<file path="src/rtl/ram_port_arbiter.sv">
// Shares one word-wide RAM port between NREQ requesters using two-class round-robin
// arbitration with a starvation bound for the low class and optional grant locking.
module ram_port_arbiter #(
  parameter int              NREQ       = 4,
  parameter logic [NREQ-1:0] HIPRI_MASK = 4'b1100,
  parameter int              HI_STREAK  = 4,
  parameter int              MAX_LOCK   = 8
) (
  input  logic               CLK,
  input  logic               RST,
  input  logic [NREQ-1:0]    req_ren,
  input  logic [NREQ-1:0]    req_wen,
  input  logic [NREQ-1:0]    req_lock,
  input  logic [NREQ*32-1:0] req_addr,
  input  logic [NREQ*32-1:0] req_store,
  output logic [NREQ-1:0]    req_wait,
  output logic [31:0]        req_load,
  output logic [NREQ-1:0]    req_err,
  output logic [NREQ-1:0]    gnt,
  output logic               ramREN,
  output logic               ramWEN,
  output logic [31:0]        ramaddr,
  output logic [31:0]        ramstore,
  input  logic [31:0]        ramload,
  input  logic [1:0]         ramstate
);

  localparam int IW = (NREQ > 1) ? $clog2(NREQ) : 1;
  localparam int SW = $clog2(HI_STREAK + 1);
  localparam int LW = $clog2(MAX_LOCK) + 1;

  typedef enum logic [1:0] {FREE, BUSY, ACCESS, ERROR} ramstate_t;
  typedef enum logic {IDLE, ACTIVE} state_t;

  state_t          state;
  logic [IW-1:0]   owner;
  logic [IW-1:0]   rr_hi;
  logic [IW-1:0]   rr_lo;
  logic [SW-1:0]   streak;
  logic [LW-1:0]   lock_cnt;

  ramstate_t       rs;
  logic [NREQ-1:0] pending;
  logic [NREQ-1:0] hi_pend;
  logic [NREQ-1:0] lo_pend;
  logic            use_lo;
  logic [IW-1:0]   winner;
  logic            owner_pend;
  logic            owner_hi;

  // First candidate at or after ptr, wrapping modulo NREQ.
  function automatic logic [IW-1:0] rr_pick(input logic [NREQ-1:0] cand, input logic [IW-1:0] ptr);
    logic [IW-1:0] sel;
    int            idx;
    sel = ptr;
    for (int k = NREQ - 1; k >= 0; k--) begin
      idx = (int'(ptr) + k) % NREQ;
      if (cand[IW'(idx)]) sel = IW'(idx);
    end
    return sel;
  endfunction

  function automatic logic [SW-1:0] sat_inc(input logic [SW-1:0] v);
    return (v >= SW'(HI_STREAK)) ? v : v + SW'(1);
  endfunction

  function automatic logic [IW-1:0] next_ptr(input logic [IW-1:0] g);
    return (int'(g) == NREQ - 1) ? '0 : g + IW'(1);
  endfunction

  assign rs         = ramstate_t'(ramstate);
  assign pending    = req_ren | req_wen;
  assign hi_pend    = pending & HIPRI_MASK;
  assign lo_pend    = pending & ~HIPRI_MASK;
  assign use_lo     = (|lo_pend) && (!(|hi_pend) || (streak == SW'(HI_STREAK)));
  assign winner     = use_lo ? rr_pick(lo_pend, rr_lo) : rr_pick(hi_pend, rr_hi);
  assign owner_pend = pending[owner];
  assign owner_hi   = HIPRI_MASK[owner];
  assign req_load   = ramload;

  // RAM side is driven straight from the owner's inputs so no cycle is lost per word.
  always_comb begin
    ramREN   = 1'b0;
    ramWEN   = 1'b0;
    ramaddr  = '0;
    ramstore = '0;
    req_wait = '1;
    req_err  = '0;
    if (state == ACTIVE) begin
      ramaddr  = req_addr[int'(owner)*32 +: 32];
      ramstore = req_store[int'(owner)*32 +: 32];
      ramWEN   = req_wen[owner];
      ramREN   = req_ren[owner] & ~req_wen[owner];
      if (owner_pend && rs == ACCESS) req_wait[owner] = 1'b0;
      if (owner_pend && rs == ERROR)  req_err[owner]  = 1'b1;
    end
  end

  always_ff @(posedge CLK or posedge RST) begin
    if (RST) begin
      state    <= IDLE;
      gnt      <= '0;
      owner    <= '0;
      rr_hi    <= '0;
      rr_lo    <= '0;
      streak   <= '0;
      lock_cnt <= '0;
    end else begin
      case (state)
        IDLE: begin
          if (|pending) begin
            gnt   <= NREQ'(1) << winner;
            owner <= winner;
            state <= ACTIVE;
          end
        end
        ACTIVE: begin
          // An owner that withdraws is released without touching fairness state.
          if (!owner_pend) begin
            state    <= IDLE;
            gnt      <= '0;
            lock_cnt <= '0;
          end else if (rs == ACCESS && req_lock[owner] && lock_cnt < LW'(MAX_LOCK - 1)) begin
            lock_cnt <= lock_cnt + LW'(1);
          end else if (rs == ACCESS || rs == ERROR) begin
            state    <= IDLE;
            gnt      <= '0;
            lock_cnt <= '0;
            if (owner_hi) begin
              rr_hi  <= next_ptr(owner);
              streak <= (|lo_pend) ? sat_inc(streak) : '0;
            end else begin
              rr_lo  <= next_ptr(owner);
              streak <= '0;
            end
          end
        end
        default: state <= IDLE;
      endcase
    end
  end

endmodule

</file>
<file path="config.mk">
export PLATFORM = ihp-sg13g2
export DESIGN_NAME = ram_port_arbiter
export DESIGN_NICKNAME = d
export VERILOG_FILES = /design/src/rtl/ram_port_arbiter.sv
export SDC_FILE = /design/constraint.sdc
export NUM_CORES = 1
export LEC_CHECK = 0
export ABC_AREA = 1
export BUFFER_PORTS_ARGS = -buffer_cell sg13g2_buf_2
export CAP_MARGIN = 10
export CORE_ASPECT_RATIO = 0.7
export CORE_UTILIZATION = 35
export DETAILED_ROUTE_END_ITERATION = 8
export PLACE_DENSITY = 0.89
export SYNTH_ARGS = -nofsm -noshare
export SYNTH_HDL_FRONTEND = slang
export SYNTH_SLANG_ARGS = --single-unit
</file>
<file path="constraint.sdc">
create_clock -name CLK -period 1.1 [get_ports CLK]
set_input_delay 0.055 -clock CLK [delete_from_list [all_inputs] [get_ports CLK]]
set_output_delay 0.055 -clock CLK [all_outputs]
set_load 0.005 [all_outputs]
</file>
==> results of run 1 <==
==> power by group through the flow <==
stage,registers (mW),clock network (mW),logic (mW)
final,1.32,0.531,8.51
after global routing,1.34,0.566,8.99
after CTS,1.31,0.535,6.70
after detailed placement,1.32,0,5.76
after global placement,1.29,0,5.55
after floorplan,1.25,0,2.95
==> flip-flops by register name, indices dropped and copies added (netlist names) <==
register / flops
gnt: 4
rr_lo: 2
rr_hi: 2
owner: 2
streak: 3
state: 1
lock_cnt: 3
==> per-stage QoR <==
step,total power [mW],cell area (um2),instances,setup WS (ns)
detailed placement,7.07,8160,807,-0.131
floorplan,4.20,4780,446,0.106
global route,10.9,9680,838,-0.168
global placement,6.85,8160,807,-0.0737
finish,10.4,9680,838,-0.0921
CTS,8.55,8820,828,-0.0609
==> worst max-delay path, cell delays in order (launching register included) <==
cell	delay, ns
dfrbpq_2	0.25
nand2_2	0.14
buf_2	0.12
nor2b_2	0.05
nor2_2	0.04
nand2_2	0.06
nand2_2	0.06
nand2_2	0.05
nand2_2	0.11
nand2_2	0.09
nand2_2	0.07
nand2_2	0.04
==> final timing paths <==
check / end / from / cells past startpoint / slack [ns]
max: gnt[1]$_DFFE_PP0P_ / owner[1]$_DFFE_PP0P_ / 11 / -0.09
min: req_load[22] / ramload[22] / 0 / 0.11
max reg2reg: gnt[1]$_DFFE_PP0P_ / owner[1]$_DFFE_PP0P_ / 11 / -0.09
min reg2reg: lock_cnt[1]$_DFFE_PP0P_ / lock_cnt[1]$_DFFE_PP0P_ / 2 / 0.29
max in group asynchronous: state$_DFF_PP0_ / RST / 3 / 0.58
min in group asynchronous: streak[2]$_DFFE_PP0P_ / RST / 2 / 0.28
==> timing repair <==
action	CTS	global route
setup endpoints to repair	88	89
pin swaps	17	91
gates resized for setup	78	77
setup buffers	13	12
hold buffers	0	0
==> final cells by class <==
class	instances	area, um2	share of cell area
clock buffers	5	118	0.0122
multi-input cells	336	3300	0.341
flip-flops and latches	17	836	0.0864
repair buffers	455	5250	0.542
clock inverters	3	16.3	0.00169
inverters	22	161	0.0167
==> kinds of logic (layout without fill, tap and decap cells) <==
kind of cell | Yosys count | in the layout
AO/OA/AOI/OAI | 208 | 208
AND/OR/NAND/NOR | 127 | 127
buffers and inverters | 93 | 485
flip-flops | 17 | 17
XOR/XNOR | 1 | 1
==> routing by layer <==
| layer | vias up | wire, um | global-route usage |
|---|---|---|---|
| Metal1 | 2420 | - | - |
| Metal3 | 442 | 12900 | 0.241 |
| Metal2 | 2543 | 13000 | 0.355 |
| Metal4 | 2 | 2700 | 0.0127 |
| Metal5 | - | 10 | 0 |
==> cell usage after synthesis <==
master / instances / share of area
nand2b_1: 1 / 0.0019
o21ai_1: 2 / 0.0038
nor3_1: 4 / 0.0076
dfrbpq_1: 17 / 0.17
buf_2: 12 / 0.023
nor2_1: 23 / 0.035
nand4_1: 4 / 0.0091
a21oi_1: 72 / 0.14
xor2_1: 1 / 0.0030
nand3_1: 14 / 0.027
buf_1: 56 / 0.085
or2_1: 1 / 0.0019
a22oi_1: 130 / 0.30
nand2_1: 58 / 0.088
buf_8: 2 / 0.0099
nor2_2: 8 / 0.018
buf_16: 1 / 0.0095
inv_8: 1 / 0.0038
a21oi_2: 4 / 0.012
inv_4: 1 / 0.0023
nand2_2: 7 / 0.016
and3_1: 1 / 0.0027
nor2b_1: 6 / 0.011
inv_1: 20 / 0.023
==> impl_results.md, run 1 <==
- Clk pin slew, worst setup/hold paths: 0.03 ns
- Final ANT Viol Nets: 0
- Clock Sinks: 17
- Hold WS: approximately 0.11 ns
- Flop pwr share: 0.127
- Clock tree root buffer cell: buf_8
- WP data arrival: 1.22 ns
- Post-synthesis compound-gate area fraction: 0.448
- Nets: 1141
- RSZ-0062 raised after global routing: true
- Num CTS Buffers: 5
- Synthesized cell area: 0.00478 mm2
- Slew HR: 0.908
- Area growth syn-to-layout: 103%
- Comb pwr share: 0.821
- Data required, critical path: 1.13 ns
- Largest family of logic cells by synthesized area: compound AO/OA/AOI/OAI gates
- Post-route setup slack: -0.0921 ns
- Ports: 414
- Crit end category: register
- Worst slew pin tran: 0.230 ns
- Achievable frequency: 839 MHz
- HPWL reported at the end of detailed placement: 23500 um
- Post-route DRC violation count: 0
- Simple-gate share of the synthesized area: 0.218
- Final TNS setup: -2.32 ns
- Chip width: 175 um
- Syn Area/Cell: 10.7 um2
- CP max FO: 6
- Layout cell share with drive strength beyond 1: 0.563
- Initial antenna violation count: 0
- Vias: 5407
- Tap cells: 0
- Period Utilization, post-route: 1.08
- GRT overflow: 0
- HP Class: input port to output port
- CTS Buffer Depth: 2
- CP Class: register to register
- Min Tclk post-route: about 1.2 ns
- Final Max Slew Viols: 0
- Initial core utilization: 0.363
- N_diodes: 0
- Synth warn: 1
- Worst-skew pair later-pin latency: 0.14 ns
- Pwr/cell area: 1070 mW/mm2
- Final Skew: 0.00246 ns
- Die Ht: 133 um
- Max IR drop VDD: 20600 uV
- YS chip area: 0.00478 mm2
- Filler cells: 600
- Sequential-to-total area share from yosys stat: 0.174
- Clock power frac: 0.051
- Max-Cap Viols: 0
- Largest net degree at the start of global routing: 9
- Rows: 25
- Overall global routing resource usage: 0.148
- Die area: 0.0232 mm2
- Most frequent cells in the layout: 366 x buf_2, 130 x a22oi_1, 64 x a21oi_1
- Routability congestion estimate: 0.691
- Vias in the first global route: 4975
- Int Pwr: ~6.2 mW
- Sw frac: 0.405
- Syn Inst Count: 446
- Xor/xnor cell area share of the yosys netlist: 0.00304
- Post-Route WL: 28600 um
- Max-fanout violation count: 0
- Mapped Nets: 750
- P_sw: ~4.2 mW
- Router iterations before antenna repair: 5
- FF+latch count, synth: 17
- Mux contribution to synthesized area: 0
- Critical Path Source Type: register
- Core footprint: about 0.013 mm2
- WL/cell: between 30 and 40 um
- Final hold violations: 0
- 1st-iter DRT viols: 474
- Failing checks: negative setup slack
- H-tree levels: 2
- Drt via density: 6.45
- Final setup fails: 69
- Distinct cells, synth: 24
- Final Util: 0.736
- Status: complete, but fails checks
- Commonest non-fill, non-tap cell in the layout: buf_2
- Static Leak: 332 nW
- CTS tree: done
- First-pass GRT wire length: 38500 um
- Port buffer count: approximately 350
No activity file was read; power rests on OpenSTA's default activity.
==> inputs of run 2 (changes only) <==
--- a/config.mk
+++ b/config.mk
@@ -6,7 +6,7 @@
 export NUM_CORES = 1
 export LEC_CHECK = 0
 export ABC_AREA = 1
-export BUFFER_PORTS_ARGS = -buffer_cell sg13g2_buf_2
+export BUFFER_PORTS_ARGS = -buffer_cell sg13g2_buf_4
 export CAP_MARGIN = 10
 export CORE_ASPECT_RATIO = 0.7
 export CORE_UTILIZATION = 35
==> impl_results.md, run 2 (same netlist as run 1, synthesis figures left out) <==
- WHS Endpoint: req_load[22]
- CP max FO: 6
- Min Tclk post-route: 1.45 ns
- Hold Startpoint: ramload[22]
- Nets: 1156
- Setup slack, reg-to-reg: -0.28 ns
- RSZ-0062 raised after global routing: true
- Worst R2R End: streak[0]$_DFFE_PP0P_
- H-tree levels: 2
- Final Max Slew Viols: 0
- Port buffer count: 349
- Crit-path cells: buf_8, nand2_2, nor2_2, nor2_2, nand2_2, nand3_1, buf_1, nor3_2, buf_4
- Core footprint: 0.0132 mm2
- Rows: 25
- Initial core utilization: 0.363
- Total power: 11.9 mW
- Comb pwr share: 0.843
- Period Utilization, post-route: 1.32
- Slowest cell on crit path: dfrbpq_2
- Initial antenna violation count: 0
- Crit path buf inv count: 3
- Critical path's largest stage delay: between 0.2 and 0.3 ns
- GRT overflow: 0
- CTS Buffer Depth: 2
- Ports: 414
- Clock tree root buffer cell: buf_8
- Pwr/cell area: 1010 mW/mm2
- Post-route setup slack: -0.352 ns
- Data required, critical path: 1.04 ns
- Num CTS Buffers: 5
- Die area: roughly 0.023 mm2
- Static Leak: between 200 and 300 nW
- HPWL reported at the end of detailed placement: 25900 um
- Post-Route WL: 37100 um
- Final TNS setup: -17.39 ns
- Worst R2R Path Depth: 10
- Post-Layout Cell Count: 853
- Post-DP Area: 0.0101 mm2
- R2R Path Start: owner[0]$_DFFE_PP0P_
- Final hold violations: 0
- Placed insts: between 800 and 900
- Max IR drop VDD: 24900 uV
- P_sw: 4.97 mW
- Vias in the first global route: 5419
- Failing checks: negative setup slack
- First-pass GRT wire length: 45900 um
- Clk pin slew, worst setup/hold paths: ~0.03 ns
- Worst slew pin tran: 0.232 ns
- Filler cells: 330
- Fin area: 0.0118 mm2
- Crit end category: output port
- Largest register FFs: 4
- Reg with most FFs: gnt
- Largest net degree at the start of global routing: 9
- Hold buffers post-CTS: 0
- Top Registers: gnt: 4 flops, lock_cnt: 3 flops, streak: 3 flops
- Max-fanout violation count: 0
- Final ANT Viol Nets: 0
- Flop pwr share: 0.111
- WP data arrival: 1.40 ns
- CP top delay family: simple AND/OR/NAND/NOR gates
- Area growth syn-to-layout: 146%
- Post-route DRC violation count: 0
- Routability congestion estimate: 0.694
- Sw frac: 0.417
- CTS tree: done
- Slew HR: 0.908
- Critical Path Source Type: register
- 1st-iter DRT viols: 736
- Overall global routing resource usage: 0.183
- Int Pwr: about 6.9 mW
- Commonest non-fill, non-tap cell in the layout: buf_4
- Worst-skew pair later-pin latency: 0.14 ns
- Tap cells: 0
- Layout cell share with drive strength beyond 1: 0.583
- Achievable frequency: a little under 700 MHz
- Final Skew: roughly 0.0065 ns
- Hold WS: 0.110 ns
- Router iterations before antenna repair: 5
- Clock Sinks: 17
- Max-Cap Viols: 0
- Most frequent cells in the layout: 348 x buf_4, 130 x a22oi_1, 50 x buf_1
- Worst hold stages: 0
- Dpl ws: -0.157 ns
- WL/cell: 43.5 um
- HP Class: input port to output port
- N_diodes: 0
- Chip width: 175 um
- Clock power frac: 0.046
- Vias: 6169
- Multi-input logic area: 0.00341 mm2
- Final Util: 0.894
- Die Ht: about 130 um
- Drt via density: 7.23
- Final setup fails: 90
- Register Area: 836 um2
- Status: complete, but fails checks
- CP Class: register to output port
[run 2: cell types whose count changed in the layout (fill, tap and decap cells not counted), sizes merged]
cell  delta
buf     +15
[run 2: worst max path at each step]
| stage | cells past startpoint | endpoint | startpoint | slack, ns |
|---|---|---|---|---|
| detailed placement | 7 | ramaddr[5] | owner[0]$_DFFE_PP0P_ | -0.16 |
| global route | 9 | req_err[2] | owner[0]$_DFFE_PP0P_ | -0.40 |
| finish | 9 | req_err[2] | owner[0]$_DFFE_PP0P_ | -0.35 |
| global placement | 7 | ramaddr[1] | owner[0]$_DFFE_PP0P_ | -0.05 |
| CTS | 8 | req_err[0] | owner[0]$_DFFE_PP0P_ | -0.1 |
| floorplan | 9 | gnt[1]$_DFFE_PP0P_ | owner[1]$_DFFE_PP0P_ | 0.11 |
[run 2: power by group through the flow]
stage          clock [mW]  sequential, mW  combinational, mW
5_1_grt             0.579            1.33               10.4
4_1_cts             0.536            1.28               8.59
2_1_floorplan           0            1.25               2.95
3_5_place_dp            0            1.29               6.71
3_3_place_gp            0            1.28               6.50
6_report            0.552            1.32               10.0
[run 2: final cells by class]
cell class,instances,share of cell area
Multi-Input combinational cell,336,0.290
Inverter,22,0.0143
Sequential cell,17,0.0711
Clock buffer,5,0.0100
Timing Repair Buffer,470,0.613
Clock inverter,3,0.00139
[run 2: layer usage]
metal | global-route usage | wire (um) | vias to the layer above
Metal1 | - | - | 2457
Metal2 | 0.442 | 15800 | 2963
Metal3 | 0.273 | 15400 | 721
Metal4 | 0.0346 | 5670 | 28
Metal5 | 0.00576 | 299 | -
[run 2: repair_timing]
item                                    CTS  global route
setup buffers                            28            11
pin swaps                                79            41
endpoints found under the setup margin   88            89
endpoints found under the hold margin     0             0
resized for setup                       119            63
==> inputs of run 3 (changes only) <==
--- a/config.mk
+++ b/config.mk
@@ -9,6 +9,7 @@
 export BUFFER_PORTS_ARGS = -buffer_cell sg13g2_buf_4
 export CAP_MARGIN = 10
 export CORE_ASPECT_RATIO = 0.7
+export CORE_MARGIN = 20
 export CORE_UTILIZATION = 35
 export DETAILED_ROUTE_END_ITERATION = 8
 export PLACE_DENSITY = 0.89
==> impl_results.md, run 3 (same netlist as run 1, synthesis figures left out) <==
- Worst R2R Path Depth: 9
- Fin area: 0.0120 mm2
- Most frequent cells in the layout: 351 x buf_4, 130 x a22oi_1, 52 x nand2_1
- CTS Buffer Depth: 2
- Max-fanout violation count: 0
- Sw frac: 0.404
- Area growth syn-to-layout: 150%
- H-tree levels: 2
- Largest net degree at the start of global routing: 9
- Chip width: 180 um
- Nets: 1157
- Min Tclk post-route: 1.30 ns
- Num CTS Buffers: 5
- Crit end category: register
- N_diodes: 0
- Router iterations before antenna repair: 5
- CP Class: register to register
- Crit-path cells: nand2_2, nor2_2, nor2_2, nand2_2, buf_2, buf_1, nand3_1, nand2_1, nor2b_1
- Final setup fails: between 80 and 90
- Achievable frequency: 772 MHz
- Clk pin slew, worst setup/hold paths: 0.03 ns
- Slew HR: 0.898
- Flop pwr share: 0.113
- Layout cell share with drive strength beyond 1: 0.587
- Max IR drop VDD: 20400 uV
- Final Util: 0.909
- Die area: 0.0248 mm2
- Commonest non-fill, non-tap cell in the layout: buf_4
- Clock power frac: 0.045
- Int Pwr: about 7.2 mW
- Failing checks: negative setup slack
- Period Utilization, post-route: 1.18
- Critical path depth in cells: 9
- Critical path's largest stage delay: 0.26 ns
- Initial antenna violation count: 0
- Routability congestion estimate: 0.682
- CTS tree: done
- Clock tree root buffer cell: buf_8
- HPWL reported at the end of detailed placement: 26800 um
- Vias in the first global route: 5150
- First-pass GRT wire length: 43100 um
- Critical Path Source Type: register
- Hold buffers post-CTS: 0
- Ports: 414
- Drt via density: 7.00
- Reg with most FFs: gnt
- GRT overflow: 0
- Final Skew: 0.00103 ns
- Core footprint: approximately 0.013 mm2
- P_sw: 4.90 mW
- Rows: 25
- RSZ-0062 raised after global routing: true
- Final hold violations: 0
- Worst-skew pair later-pin latency: 0.14 ns
- Post-Layout Cell Count: 854
- Final Max Slew Viols: 0
- Post-route setup slack: -0.196 ns
- Worst slew pin tran: 0.256 ns
- Status: complete, but fails checks
- Post-DP Area: 0.0102 mm2
- Slowest cell on crit path: dfrbpq_2
- Vias: 5979
- CP max FO: 5
- Top Registers: gnt: 4 flops, lock_cnt: 3 flops, streak: 3 flops
- HP Class: input port to output port
- Crit path buf inv count: 2
- 1st-iter DRT viols: 921
- WP data arrival: 1.30 ns
- Placed insts: 810
- Worst hold stages: 0
- Post-route DRC violation count: 0
- Post-Route WL: around 36000 um
- Max-Cap Viols: 0
- Initial core utilization: 0.363
- CP top delay family: simple AND/OR/NAND/NOR gates
- Port buffer count: ~350
- Final TNS setup: -7.65 ns
- Die Ht: ~140 um
- Final ANT Viol Nets: 0
- Data required, critical path: 1.10 ns
- Tap cells: 0
- Largest register FFs: 4
- Static Leak: 279 nW
- Pwr/cell area: approximately 1000 mW/mm2
- Comb pwr share: 0.843
- Clock Sinks: 17
- WL/cell: around 42 um
- Overall global routing resource usage: 0.161
-- run 3: cell types whose count changed in the layout (fill, tap and decap cells not counted), sizes merged --
| cell | change |
|---|---|
| buf | +1 |
-- run 3: area by class of cell --
type | instances | area (um2)
repair buffers | 471 | 7390
fillers | 306 | 1200
clock inverters | 3 | 16.3
flip-flops and latches | 17 | 838
inverters | 22 | 163
clock buffers | 5 | 118
multi-input cells | 336 | 3430
-- run 3: worst register-to-register path: stages, from the launching register on --
cell and delay (ns):
dfrbpq_2 0.26, nand2_2 0.15, nor2_2 0.09, nor2_2 0.08, nand2_2 0.05, buf_2 0.09
buf_1 0.07, nand3_1 0.10, nand2_1 0.11, nor2b_1 0.15
-- run 3: per-stage QoR --
step / setup slack, ns / hold slack (ns) / total power, mW
final: -0.196 / 0.110 / 12.1
after global routing: -0.242 / 0.110 / 12.6
after CTS: -0.0546 / 0.110 / 10.4
after detailed placement: -0.118 / 0.110 / 8.29
after global placement: -0.0290 / 0.110 / 8.05
after floorplan: 0.106 / 0.163 / 4.20
-- run 3: power groups by stage --
stage	combinational [mW]	clock, mW	sequential, mW
2_1_floorplan	2.95	0	1.25
5_1_grt	10.6	0.569	1.38
6_report	10.2	0.541	1.37
3_5_place_dp	6.95	0	1.33
4_1_cts	8.51	0.542	1.34
3_3_place_gp	6.73	0	1.32
-- run 3: final timing paths --
check,from,end,slack (ns)
min in group asynchronous,RST,owner[1]$_DFFE_PP0P_,0.24
max reg2reg,owner[1]$_DFFE_PP0P_,lock_cnt[2]$_DFFE_PP0P_,-0.20
max in group asynchronous,RST,streak[2]$_DFFE_PP0P_,0.53
min,ramload[10],req_load[10],0.11
max,owner[1]$_DFFE_PP0P_,lock_cnt[2]$_DFFE_PP0P_,-0.20
min reg2reg,gnt[2]$_DFFE_PP0P_,gnt[2]$_DFFE_PP0P_,0.29
-- run 3: timing repair --
item                                    in CTS  in global routing
gates resized for setup                     96                 72
pin swaps                                   50                 47
setup buffers                               29                  9
endpoints found under the setup margin      87                 89
endpoints found under the hold margin        0                  0
-- run 3: metal layers --
metal	vias to the layer above	wire length, um	part of all wire	track usage
Metal5	-	292	0.0081	0
Metal4	39	4530	0.13	0.0152
Metal3	599	15300	0.43	0.262
Metal2	2880	15900	0.44	0.380
Metal1	2461	-	-	-
